--- config.mk ---
export PLATFORM = asap7
export DESIGN_NAME = trigger_order_launcher
export DESIGN_NICKNAME = d
export VERILOG_FILES = /design/src/rtl/trigger_order_launcher.sv
export SDC_FILE = /design/constraint.sdc
export NUM_CORES = 1
export LEC_CHECK = 0
export ABC_CLOCK_PERIOD_IN_PS = 250
export BUFFER_PORTS_ARGS = -buffer_cell BUFx3_ASAP7_75t_R
export CAP_MARGIN = 20
export CORE_AREA = 1 1 8.9 9.1
export CORNER = TC
export CTS_CLUSTER_SIZE = 40
export DETAILED_ROUTE_END_ITERATION = 8
export DIE_AREA = 0 0 9.9 10.1
export SLEW_MARGIN = 20
export SYNTH_ARGS = -nofsm -noshare
export SYNTH_HDL_FRONTEND = slang
export SYNTH_SLANG_ARGS = --single-unit
--- constraint.sdc ---
# times in ps, capacitances in fF
create_clock -name clock -period 250 [get_ports clock]
set_input_delay 12.5 -clock clock [delete_from_list [all_inputs] [get_ports clock]]
set_output_delay 12.5 -clock clock [all_outputs]
set_load 3 [all_outputs]
--- src/rtl/trigger_order_launcher.sv ---
// Order launcher behind the price trigger stage: fires one order per fresh
// trigger rising edge while armed, with post-order cooldown and a fire-count lockout.
module trigger_order_launcher #(
    parameter int PRICE_W   = 8,
    parameter int QTY_W     = 8,
    parameter int COOLDOWN  = 4,
    parameter int MAX_FIRES = 3,
    parameter int CNT_W     = $clog2(MAX_FIRES + 1)
) (
    input  logic               clock,
    input  logic               reset,
    input  logic               arm,
    input  logic               disarm,
    input  logic               trigger_satisfied,
    input  logic               trigger_side,
    input  logic [PRICE_W-1:0] cfg_price,
    input  logic [QTY_W-1:0]   cfg_qty,
    output logic               order_valid,
    input  logic               order_ready,
    output logic               order_side,
    output logic [PRICE_W-1:0] order_price,
    output logic [QTY_W-1:0]   order_qty,
    output logic               armed,
    output logic               limit_reached,
    output logic [CNT_W-1:0]   fire_count
);

    localparam int CD_W    = (COOLDOWN > 1) ? $clog2(COOLDOWN) : 1;
    localparam int CD_LOAD = (COOLDOWN > 0) ? COOLDOWN - 1 : 0;
    localparam logic [CNT_W-1:0] MAX_C  = CNT_W'(MAX_FIRES);
    localparam logic [CNT_W-1:0] LAST_C = CNT_W'(MAX_FIRES - 1);

    typedef enum logic [2:0] {
        S_IDLE, S_ARMED, S_SEND, S_COOL, S_LOCKED
    } state_t;

    state_t             state_q;
    logic               sat_prev_q;
    logic [CD_W-1:0]    cd_q;
    logic               pend_q;
    logic               valid_q;
    logic               side_q;
    logic [PRICE_W-1:0] price_q;
    logic [QTY_W-1:0]   qty_q;
    logic [CNT_W-1:0]   fire_q;
    logic               armed_q;
    logic               lim_q;

    logic rise;
    assign rise = trigger_satisfied & ~sat_prev_q;

    always_ff @(posedge clock) begin
        if (!reset) begin
            state_q    <= S_IDLE;
            sat_prev_q <= 1'b0;
            cd_q       <= '0;
            pend_q     <= 1'b0;
            valid_q    <= 1'b0;
            side_q     <= 1'b0;
            price_q    <= '0;
            qty_q      <= '0;
            fire_q     <= '0;
            armed_q    <= 1'b0;
            lim_q      <= 1'b0;
        end else begin
            sat_prev_q <= trigger_satisfied;
            case (state_q)
                S_IDLE: begin
                    if (arm && !disarm) begin
                        state_q <= S_ARMED;
                        armed_q <= 1'b1;
                        fire_q  <= '0;
                    end
                end
                S_ARMED: begin
                    if (disarm) begin
                        state_q <= S_IDLE;
                        armed_q <= 1'b0;
                    end else if (rise) begin
                        state_q <= S_SEND;
                        valid_q <= 1'b1;
                        side_q  <= trigger_side;
                        price_q <= cfg_price;
                        qty_q   <= cfg_qty;
                    end
                end
                S_SEND: begin
                    // The order is never withdrawn; a disarm only takes effect after the transfer.
                    if (order_ready) begin
                        valid_q <= 1'b0;
                        pend_q  <= 1'b0;
                        if (fire_q != MAX_C) fire_q <= fire_q + 1'b1;
                        if (pend_q || disarm) begin
                            state_q <= S_IDLE;
                            armed_q <= 1'b0;
                        end else if (fire_q == LAST_C) begin
                            state_q <= S_LOCKED;
                            armed_q <= 1'b0;
                            lim_q   <= 1'b1;
                        end else if (COOLDOWN == 0) begin
                            state_q <= S_ARMED;
                        end else begin
                            state_q <= S_COOL;
                            cd_q    <= CD_W'(CD_LOAD);
                        end
                    end else if (disarm) begin
                        pend_q <= 1'b1;
                    end
                end
                S_COOL: begin
                    if (disarm) begin
                        state_q <= S_IDLE;
                        armed_q <= 1'b0;
                    end else if (cd_q == '0) begin
                        state_q <= S_ARMED;
                    end else begin
                        cd_q <= cd_q - 1'b1;
                    end
                end
                S_LOCKED: begin
                    if (disarm) begin
                        state_q <= S_IDLE;
                        lim_q   <= 1'b0;
                    end
                end
                default: begin
                    state_q <= S_IDLE;
                    valid_q <= 1'b0;
                    armed_q <= 1'b0;
                    lim_q   <= 1'b0;
                    pend_q  <= 1'b0;
                end
            endcase
        end
    end

    assign order_valid   = valid_q;
    assign order_side    = side_q;
    assign order_price   = price_q;
    assign order_qty     = qty_q;
    assign armed         = armed_q;
    assign limit_reached = lim_q;
    assign fire_count    = fire_q;

endmodule
# Word level (Yosys, flattened, before mapping)
# Cells that the tools add are included.
# totals
output_inout_bits	22
reg_bits	29
latch_bits	0
elab_cells	98
input_bits	23
mem_count	0
rom_bits	0
ramBits	0
# classes
n_mux	37
magnitude_cmp	0
n_div	0
addsub	2
n_shift	0
bitwise	7
n_reduce_logical	19
mul	0
eq_ne	22
# ops
operator	n
3-bit 2-to-1 mux	9
2-bit inequality test (second input constant)	12
2-bit 2-to-1 mux	8
3-bit case mux with 5 select lines	1
5-bit AND reduction	3
1-bit 2-to-1 mux	13
3-bit inequality test (second input constant)	4
2-bit case mux with 2 select lines	2
4-bit AND reduction	2
3-bit by 2-bit equality test with 1-bit output (second input constant)	2
1-bit inverter	6
1-bit case mux with 3 select lines	2
6-bit AND reduction	1
3-bit OR reduction	2
1-bit case mux with 4 select lines	1
2-bit nonzero test	2
4-bit OR reduction	1
3-bit by 1-bit equality test with 1-bit output (second input constant)	1
3-bit equality test (second input constant)	1
3-bit zero test	1
3-bit AND reduction	1
2-bit by 1-bit adder with 2-bit output (second input constant)	1
2-bit equality test (second input constant)	1
2-bit zero test	1
other kinds (9)	9

# Depth between registers and ports, before layout
# Gate-level depths: netlist of the first run.
# logic_depth
depth_word	5
ltp_mapped	6

# Least setup slack after synthesis of the first run
# No wires, ideal clock.
# synth_path
path_kind	reg2reg
start	register state_q[0]
end	register state_q[0]
n_path_buf	1
t_required_ps	229.1
setup_slack_ps	20.2
path_stages_with_launch	7
arrival_time_ps	208.9
setup_ps	20.9
cell_sequence	DFFHQNx1 > INVx1 > AND4x1 > BUFx6f > AOI211x1 > OR3x1 > OAI21x1
# synth_via
elab_chain_len	3
elab_cells_between_ends	12
cone_classes	9 x eq/ne; 1 x mux; 2 x reduce/logical
# synth_lines
element	line_no	text
start, declared	37	state_t state_q;
start signal, assigned	54	state_q <= S_IDLE;
start signal, assigned	70	state_q <= S_ARMED;
start signal, assigned	77	state_q <= S_IDLE;
3-bit by 2-bit equality test with 1-bit output (tied with other cells)	67	case (state_q)
3-bit inequality test (no line) or 2-bit inequality test (tied branches)	n/a	
5-bit AND reduction (no line)	n/a	
# Several ways; a longest one is shown, not always the timed one.
# A chain may end at the register's enable or synchronous reset.

# Worst setup path after layout of the first run
# layout_path
start	register state_q[0]
end	register lim_q (netlist: limit_reached)
# layout_via
elab_chain_len	4
elab_cells_between_ends	13
cone_classes	8 x eq/ne; 1 x mux; 1 x bitwise; 3 x reduce/logical
# layout_lines
element	line_no	text
3-bit by 2-bit equality test with 1-bit output (tied with other cells)	67	
3-bit OR reduction (no line)	n/a	
1-bit inverter (no line)	n/a	
5-bit AND reduction (no line)	n/a	
end signal, assigned	64	lim_q <= 1'b0;
end signal, assigned	99	lim_q <= 1'b1;
end signal, assigned	123	lim_q <= 1'b0;
end, declared	47	logic lim_q;
# Several ways; a longest one is shown, not always the timed one.

==> flow_summary.yaml, run 1 <==
sta:
  timing.slew.headroom_pct: 80.5
  clock.fmax_ghz: 4.12
  fin_worst_skew_ps: 4.27
  fin_crit_ps: 243
  setup_viol: 0
  rsz0062_at_grt: "no"
  hold_viol: 0
  setup_tns_ps: 0
  worst_slew_pin_slew_ps: 62.3
  maxSlewViolCount: 0
  period_share_pct: 97.1
synthesis:
  ys_seq_area_share_pct: 39.9
  yosys.area.top_type: "DFFHQNx1"
  synth_warnings: 1
  ys_top_cells_by_area: "DFFHQNx1 (40%), OA211x2 (12%), AO21x1 (10%), INVx1 (6.0%), OA21x2 (5.3%)"
  synth_ff_type: "DFFHQNx1"
  ys_seq_elements: 29
  syn_area_sq_um: 21.2
  syn_inst: 173
  syn-num-nets: 196
  yosys-top-cells-count: "DFFHQNx1 (29), INVx1 (29), AO21x1 (25)"
  synth.top_cell.area_share_pct: 39.9
  async_reset_ff_share_pct: 0
  syn_avg_cell_area_sq_um: 0.123
  synth_cell_types: 28
power:
  power_leakage_nw: 29.3
  power_density_nw_per_um2: 10100
  seq_power_share_pct: 50.4
  clkPwrFrac_pct: 28.2
  p_switching_uw: 79.2
  pwr-share-comb_pct: 21.4
  switching_share_pct: 27.4
  internal_power_uw: 210
  total_power_uw: 289
  ir_drop_v: 0.00179
clocking:
  cts.htree.levels: 2
  path_clk_slew_ps: 29
  cts-root-buf: "BUFx2"
  postCtsSetupBuffers: 0
  cts_buffer_depth: 2
  insertion_delay_ps: 50
  cts.sinks: 29
  cts_buffers: 5
  cts_tree: "done"
place:
  hpwl_um: 330
  postPlaceCellArea_sq_um: 26.5
  routabilityCongestion: 0.504
  portBuffers: 44
routing:
  drt-total-wl_um: 446
  avgViaCountPerCell: 6.01
  drtIter0Drc: 39
  avgRoutedWirePerCell_um: 1.49
  drc: 0
  ant_nets: 0
  vias: 1804
  drt-pass1-iter-count: 2
die:
  start_util_pct: 34.6
  io_pins: 45
  die_area_sq_um: 100
  die_h_um: 10.1
  core_area_sq_um: 61.3
  fp.dieW_um: 9.90
  floorplan.rows: 29
cells_and_area:
  design.final.nets: 264
  final_area_sq_um: 28.7
  n_antenna_cell: 0
  area_delta_synth_final_pct: 35.1
  drive_gt1_share_pct: 51.7
global_routing:
  gr-usage-m2_pct: 12.3
  top_usage_layer: "M2"
  grt_overflow: 0
  grt_pass1_vias: 1681
  grt_first_pass_wirelength_um: 718
  grt_start_max_net_pins: 30
  grt_util_m4_pct: 2.55
  grt_use_m3_pct: 10.3
  grtUsageTotal_pct: 5.65
worst_setup_path:
  critPathMaxFanout: 10
  arrival_ps: 281
  startpoint_type: "flip-flop"
  cp.required_ps: 288
  end_kind: "flip-flop"
  critPathKind: "flip-flop to flip-flop"
min_path:
  holdCritPathClass: "primary input to flip-flop"
run:
  drv_cap: 0
outcome:
  outcome: "finished, final reports clean"
-- area by class of cell --
cell class	instances	area [sq um]
clock buffers	7	0.554
clock inverters	1	0.0729
fillers	338	32.6
inverters	32	1.47
multi-input cells	102	10.4
flip-flops and latches	29	8.46
well taps	58	1.69
repair buffers	71	5.98
-- cells by family (layout without fill, tap and decap cells) --
group	Yosys count	after routing	synth area share, %
AO/OA/AOI/OAI	66	66	32.7
buffers and inverters	42	111	11.0
flip-flops	29	29	39.9
AND/OR/NAND/NOR	36	36	16.4
-- metal layers --
layer	share of wire (%)	wire, um	up-vias
M5	5.2	23	0
M6	0	0	0
M7	0	0	-
M3	43	192	118
M2	41	185	927
M4	10	45	26
M1	-	-	733
-- state kept, by name, indices dropped and copies added (netlist names) --
| register | flops |
|---|---|
| order_qty | 8 |
| pend_q | 1 |
| state_q | 3 |
| order_valid | 1 |
| limit_reached | 1 |
| cd_q | 2 |
| order_side | 1 |
| armed | 1 |
| sat_prev_q | 1 |
| fire_count | 2 |
| order_price | 8 |
-- power by group through the flow --
stage	Sequential [mW]	Combinational (mW)	Clock, mW
after floorplan	0.151	0.0393	0
after global placement	0.152	0.0564	0
after detailed placement	0.152	0.0561	0
after CTS	0.145	0.0617	0.0831
after global routing	0.146	0.0646	0.0867
final	0.145	0.0618	0.0814
-- path summary, 6_finish.rpt --
path,slack (ps),start,cells past startpoint,end
hold reg to reg,70,fire_count[1],1,fire_count[1]
setup reg to reg,7,state_q[0],6,limit_reached
setup / recovery,7,state_q[0],6,limit_reached
hold / removal,3,reset,2,fire_count[0]
-- layout by cell type, fill, tap and decap left out, types with 3 or more instances in the layout --
| master | netlist | layout |
|---|---|---|
| AND2x2 | 8 | 8 |
| AND3x1 | 5 | 5 |
| AND4x1 | 4 | 3 |
| AO21x1 | 25 | 25 |
| BUFx2 | 7 | 26 |
| BUFx3 | 1 | 50 |
| DFFHQNx1 | 29 | 29 |
| INVx1 | 29 | 29 |
| NAND2x1 | 6 | 6 |
| OA211x2 | 21 | 21 |
| OA21x2 | 11 | 11 |
| OR3x1 | 4 | 4 |
| OR4x1 | 3 | 3 |
-- worst max-delay path: stages, from the launching register on --
cell	delay, ps
DFFHQNx1	62
BUFx3	32
NAND2x1	14
OR5x1	48
AO22x1	33
NOR3x1	18
OA21x2	24
-- timing repair --
action | CTS | global route
gates resized for setup | 1 | 2
hold buffers | 20 | 0
pin swaps | 0 | 1
hold endpoints to repair | 19 | 0
endpoints found under the setup margin | 17 | 17
-- metrics by stage --
step	utilization [%]	instances	hold WS, ps	setup WS (ps)
2_1_floorplan	-	173	19.5	20.2
3_3_place_gp	43.2	272	37.4	3.82
3_5_place_dp	43.2	272	37.3	0.462
4_1_cts	46.7	300	0.600	0.711
5_1_grt	46.8	300	0.960	0.334
6_report	46.8	300	2.56	7.16
No activity file was read; power rests on OpenSTA's default activity.
==> inputs of run 2 (changes only) <==
--- a/config.mk
+++ b/config.mk
@@ -5,14 +5,15 @@
 export SDC_FILE = /design/constraint.sdc
 export NUM_CORES = 1
 export LEC_CHECK = 0
+export ABC_AREA = 1
 export ABC_CLOCK_PERIOD_IN_PS = 250
 export BUFFER_PORTS_ARGS = -buffer_cell BUFx3_ASAP7_75t_R
 export CAP_MARGIN = 20
-export CORE_AREA = 1 1 8.9 9.1
+export CORE_AREA = 1 1 9.2 9.4
 export CORNER = TC
 export CTS_CLUSTER_SIZE = 40
 export DETAILED_ROUTE_END_ITERATION = 8
-export DIE_AREA = 0 0 9.9 10.1
+export DIE_AREA = 0 0 10.2 10.4
 export SLEW_MARGIN = 20
 export SYNTH_ARGS = -nofsm -noshare
 export SYNTH_HDL_FRONTEND = slang
==> run 2 against run 1 <==
  * Clock power grew 50%
  * Sequential power grew 12%
  * Global-route usage shrank 0.061 points
  * Non-clock buffer count grew 9
==> flow_summary.yaml, run 2 <==
clocking:
  cts_buffer_depth: 2
  cts_tree: "done"
  cts-root-buf: "BUFx2"
  insertion_delay_ps: 51
  cts.htree.levels: 2
  path_clk_slew_ps: 32
  cts.sinks: 29
  cts_buffers: 5
  cts_resized: 0
  postCtsSetupBuffers: 0
worst_setup_path:
  path_delay_family: "simple AND/OR/NAND/NOR gates"
  cp.required_ps: 299
  startpoint_type: "flip-flop"
  critPathKind: "flip-flop to flip-flop"
  critPathMaxFanout: 27
  max_stage_delay_ps: 82
  end_kind: "flip-flop"
  crit_top_cell: "NAND2x1"
  arrival_ps: 292
  timing.critical_path.cells: "NAND2x1 > NOR2x2 > NAND2x2 > BUFx6f > NAND2x1 > OA211x2"
  slowest_stage: "DFFHQNx1"
  path_buf_inv: 1
routing:
  drt-pass1-iter-count: 3
  drt-total-wl_um: 440
  ant_nets: 0
  drc: 0
  drtIter0Drc: 17
  vias: 1719
  avgRoutedWirePerCell_um: 1.34
  wl_m3_um: 203
  wl_m2_um: 176
  wl_m4_um: 40
  avgViaCountPerCell: 5.24
sta:
  period_share_pct: 97.3
  fin_worst_skew_ps: 3.78
  maxSlewViolCount: 0
  fin_crit_ps: 243
  hold_viol: 0
  setup_viol: 0
  hold_slack_ps: 4.05
  worst_slew_pin_slew_ps: 69.6
  rsz0062_at_grt: "no"
  clock.fmax_ghz: 4.11
  timing.slew.headroom_pct: 78.3
  setup_tns_ps: 0
power:
  power_density_nw_per_um2: 13100
  seq_power_share_pct: 39.0
  clkPwrFrac_pct: 29.5
  internal_power_uw: 283
  ir_drop_v: 0.00285
  power_leakage_nw: 31.8
  total_power_uw: 414
  pwr-share-comb_pct: 31.5
  switching_share_pct: 31.6
  p_switching_uw: 131
synthesis:
  synth_warnings: 1
  synth.top_cell.area_share_pct: 36.8
  syn_avg_cell_area_sq_um: 0.123
  syn-num-nets: 209
  ys_seq_area_share_pct: 36.8
  syn_inst: 186
  yosys-top-cells-count: "INVx1 (35), DFFHQNx1 (29), NAND2x1 (29)"
  synth_ff_type: "DFFHQNx1"
  synth_cell_types: 24
  async_reset_ff_share_pct: 0
  ys_seq_elements: 29
  syn_area_sq_um: 23.0
  synth_most_common_cell: "INVx1"
  ys_top_cells_by_area: "DFFHQNx1 (37%), NAND2x1 (11%), OA211x2 (9.1%), AOI21x1 (7.1%), INVx1 (6.7%)"
  yosys.area.top_type: "DFFHQNx1"
die:
  fp.dieW_um: 10.2
  die_area_sq_um: 106
  io_pins: 45
  floorplan.rows: 30
  die_h_um: 10.4
  core_area_sq_um: 66.0
  start_util_pct: 34.8
cells_and_area:
  final_cell_mix: "BUFx3 (57), INVx1 (35), NAND2x1 (29), DFFHQNx1 (29), BUFx2 (26)"
  n_antenna_cell: 0
  nFillCells: 359
  area_delta_synth_final_pct: 38.2
  drive_gt1_share_pct: 46.6
  stdcell_count: 328
  final_area_sq_um: 31.7
  design.final.nets: 290
  final_common_cell: "BUFx3"
place:
  routabilityCongestion: 0.528
  portBuffers: 44
  postPlaceCellArea_sq_um: 29.2
  hpwl_um: 334
  placed_cells: 299
run:
  drv_cap: 0
global_routing:
  grtUsageTotal_pct: 5.59
  grt_start_max_net_pins: 28
  grt_first_pass_wirelength_um: 766
  grt_pass1_vias: 1774
  grt_overflow: 0
min_path:
  holdCritPathClass: "primary input to flip-flop"
outcome:
  outcome: "finished, final reports clean"
==> run 2: cell types whose count changed after synthesis, sizes merged, moves of 4 or more <==
| cell | before | now |
|---|---|---|
| OA21 | 11 | 3 |
| NAND2 | 7 | 33 |
| AO21 | 26 | 5 |
| AOI21 | 1 | 14 |
| INV | 32 | 39 |
| AND4 | 4 | 0 |
| NAND3 | 1 | 7 |
| NOR2 | 2 | 14 |
| BUF | 10 | 6 |
==> run 2: power by group through the flow <==
| stage | clock network, mW | logic, mW | registers [mW] |
|---|---|---|---|
| 6_report | 0.122 | 0.130 | 0.162 |
| 5_1_grt | 0.127 | 0.137 | 0.162 |
| 4_1_cts | 0.124 | 0.131 | 0.162 |
| 3_5_place_dp | 0 | 0.125 | 0.168 |
| 3_3_place_gp | 0 | 0.125 | 0.168 |
| 2_1_floorplan | 0 | 0.0938 | 0.167 |
==> run 2: worst paths after layout <==
kind                                   start             end  slack, ps  depth (start not counted)
worst min-delay path            cfg_price[5]  order_price[5]          4                          3
worst max register to register    state_q[1]    order_qty[5]          7                          6
worst min register to register         armed           armed         63                          3
worst max-delay path              state_q[1]    order_qty[5]          7                          6
==> run 2: logic make-up after synthesis <==
group	synth area share [%]
and+or+nand+nor	29.0
AOI/OAI and AO/OA	22.0
buffers and inverters	11.5
DFF	36.8
xor gates and xnor gates	0.698
==> run 2: worst min-delay path: stages <==
cell and delay [ps]:
BUFx2 15, BUFx3 16, OA211x2 29
==> run 2: area by class of cell <==
type / instances / area [sq um] / area share, %
Inverter: 39 / 1.85 / 5.84
Clock buffer: 7 / 0.919 / 2.90
Tap cell: 60 / 1.75 / 5.51
Multi-Input combinational cell: 112 / 11.9 / 37.4
Timing Repair Buffer: 80 / 6.81 / 21.5
Sequential cell: 29 / 8.46 / 26.7
Clock inverter: 1 / 0.0729 / 0.230
==> run 2: per-stage QoR <==
step                setup WS, ps  util (%)
floorplan                   4.42         -
global placement            13.8      44.2
detailed placement          9.34      44.2
CTS                         10.9      48.0
global route                1.56      48.0
finish                      6.74      48.0
==> run 2: repair_timing <==
action,in CTS,in global routing
endpoints found under the hold margin,19,0
hold buffers,21,0
setup endpoints to repair,0,0
==> run 2: per-layer routing <==
layer	up-vias	share of wire [%]	GRT usage, %
M1	750	-	-
M7	-	0	0
M5	0	4.5	1.88
M2	867	40	11.9
M4	24	9.1	3.18
M3	78	46	10.5
M6	0	0	0
==> inputs of run 3 (changes only) <==
--- a/config.mk
+++ b/config.mk
@@ -9,11 +9,11 @@
 export ABC_CLOCK_PERIOD_IN_PS = 250
 export BUFFER_PORTS_ARGS = -buffer_cell BUFx3_ASAP7_75t_R
 export CAP_MARGIN = 20
-export CORE_AREA = 1 1 9.2 9.4
+export CORE_AREA = 1 1 8.7 8.9
 export CORNER = TC
 export CTS_CLUSTER_SIZE = 40
 export DETAILED_ROUTE_END_ITERATION = 8
-export DIE_AREA = 0 0 10.2 10.4
+export DIE_AREA = 0 0 9.7 9.9
 export SLEW_MARGIN = 20
 export SYNTH_ARGS = -nofsm -noshare
 export SYNTH_HDL_FRONTEND = slang
==> run 3 against run 2 <==
  * Global-route usage is 0.39 points higher
  * First-iteration DRC count is 94% higher
  * Critical endpoint is now fire_count[1]
  * Routed wire length is 0.68% lower
  * Setup slack better by 3.7 ps
  * Fmax is 1.5% higher
==> flow_summary.yaml, run 3 (synthesized netlist as in run 2, its figures left out) <==
die:
  core_area_sq_um: 58.0
  start_util_pct: 39.6
  io_pins: 45
  die_h_um: 9.90
  floorplan.rows: 28
  die_area_sq_um: 96.0
  fp.dieW_um: 9.70
sta:
  rsz0062_at_grt: "no"
  maxSlewViolCount: 0
  hold_slack_ps: 5.48
  setup_tns_ps: 0
  fin_worst_skew_ps: 3.64
  clock.fmax_ghz: 4.17
  worst_slew_pin_slew_ps: 49.7
  period_share_pct: 95.8
  hold_viol: 0
  setup_slack_ps: 10.4
  setup_viol: 0
  fin_crit_ps: 240
  timing.slew.headroom_pct: 84.5
place:
  pre_cts_ws_ps: 5.74
  routabilityCongestion: 0.513
  hpwl_um: 336
  postPlaceCellArea_sq_um: 29.0
  placed_cells: 295
  portBuffers: 44
worst_setup_path:
  arrival_ps: 276
  critPathKind: "flip-flop to flip-flop"
  timing.critical_path.cells: "NAND2x2 > NOR2x1 > BUFx3 > AO21x1 > AO21x1 > AOI21x1"
  crit_top_cell: "AO21x1"
  cp.required_ps: 287
  startpoint_type: "flip-flop"
  path_buf_inv: 1
  end_kind: "flip-flop"
  critPathLaunch: "state_q[1]"
  critPathMaxFanout: 5
  slowest_stage: "DFFHQNx2"
  r2r_start: "state_q[1]"
  path_delay_family: "flip-flops"
  max_stage_delay_ps: 82
cells_and_area:
  drive_gt1_share_pct: 47.4
  nFillCells: 349
  area_delta_synth_final_pct: 35.9
  final_area_sq_um: 31.2
  final_common_cell: "BUFx3"
  regArea_sq_um: 8.49
  design.final.nets: 290
  final_cell_mix: "BUFx3 (58), INVx1 (35), NAND2x1 (29)"
  multi_input_area_sq_um: 11.9
  stdcell_count: 324
  final_util_pct: 53.8
  n_antenna_cell: 0
global_routing:
  grt_start_max_net_pins: 23
  grt_pass1_vias: 1698
  grt_first_pass_wirelength_um: 731
  grt_overflow: 0
  grtUsageTotal_pct: 5.98
outcome:
  outcome: "finished, final reports clean"
clocking:
  insertion_delay_ps: 50
  cts_buffers: 5
  cts-root-buf: "BUFx2"
  cts.sinks: 29
  cts.htree.levels: 2
  postCtsSetupBuffers: 0
  path_clk_slew_ps: 30
  cts_tree: "done"
  cts_buffer_depth: 2
routing:
  drtIter0Drc: 33
  drt-pass1-iter-count: 3
  ant_nets: 0
  avgViaCountPerCell: 5.32
  vias: 1725
  drt-total-wl_um: 437
  avgRoutedWirePerCell_um: 1.35
  drc: 0
min_path:
  holdCritPathClass: "primary input to flip-flop"
  holdCritStartpoint: "cfg_price[1]"
run:
  drv_cap: 0
power:
  total_power_uw: 372
  power_density_nw_per_um2: 11900
  ir_drop_v: 0.00247
  power_leakage_nw: 31.2
==> run 3: cell count changes in the layout (fill, tap and decap cells not counted) <==
cell      before  now
DFFHQNx1      29   27
BUFx3         57   58
BUFx24         1    0
BUFx2         26   27
BUFx6f         2    1
DFFHQNx2       0    2
==> run 3: layer usage <==
metal	global-route usage [%]	wire, um	share of wire (%)	vias to the layer above
M7	0	0	0	-
M1	-	-	-	750
M6	0	0	0	0
M3	11.3	197	45	64
M2	12.3	176	40	882
M5	2.55	28	6.4	0
M4	3.27	34	7.8	29
==> run 3: path summary, 6_finish.rpt <==
| kind | to | slack (ps) | depth (start not counted) |
|---|---|---|---|
| min reg2reg | armed | 64 | 3 |
| max | fire_count[1] | 10 | 6 |
| min | order_price[1] | 5 | 3 |
| max reg2reg | fire_count[1] | 10 | 6 |
==> run 3: cell type report <==
class                      instances  area share (%)
clock buffer                       7            1.77
clock inverter                     1           0.234
inverter                          39            5.93
multi-input combinational        112            38.0
sequential                        29            27.2
tap                               56            5.23
timing repair buffer              80            21.6
==> run 3: power by group <==
part           internal, mW  switching (mW)
sequential            0.155         0.00974
combinational        0.0586          0.0674
clock                0.0331          0.0485
==> run 3: repair_timing <==
item,CTS,global route
endpoints found under the setup margin,0,20
hold buffers,21,0
gates resized for setup,0,2
hold endpoints to repair,19,0
==> run 3: worst register-to-register path: cells and delay by family (launching register included) <==
kind	cells	stage delay, ps
and+or+nand+nor	2	46
DFF	1	82
buffers and inverters	1	25
AOI/OAI and AO/OA	3	75
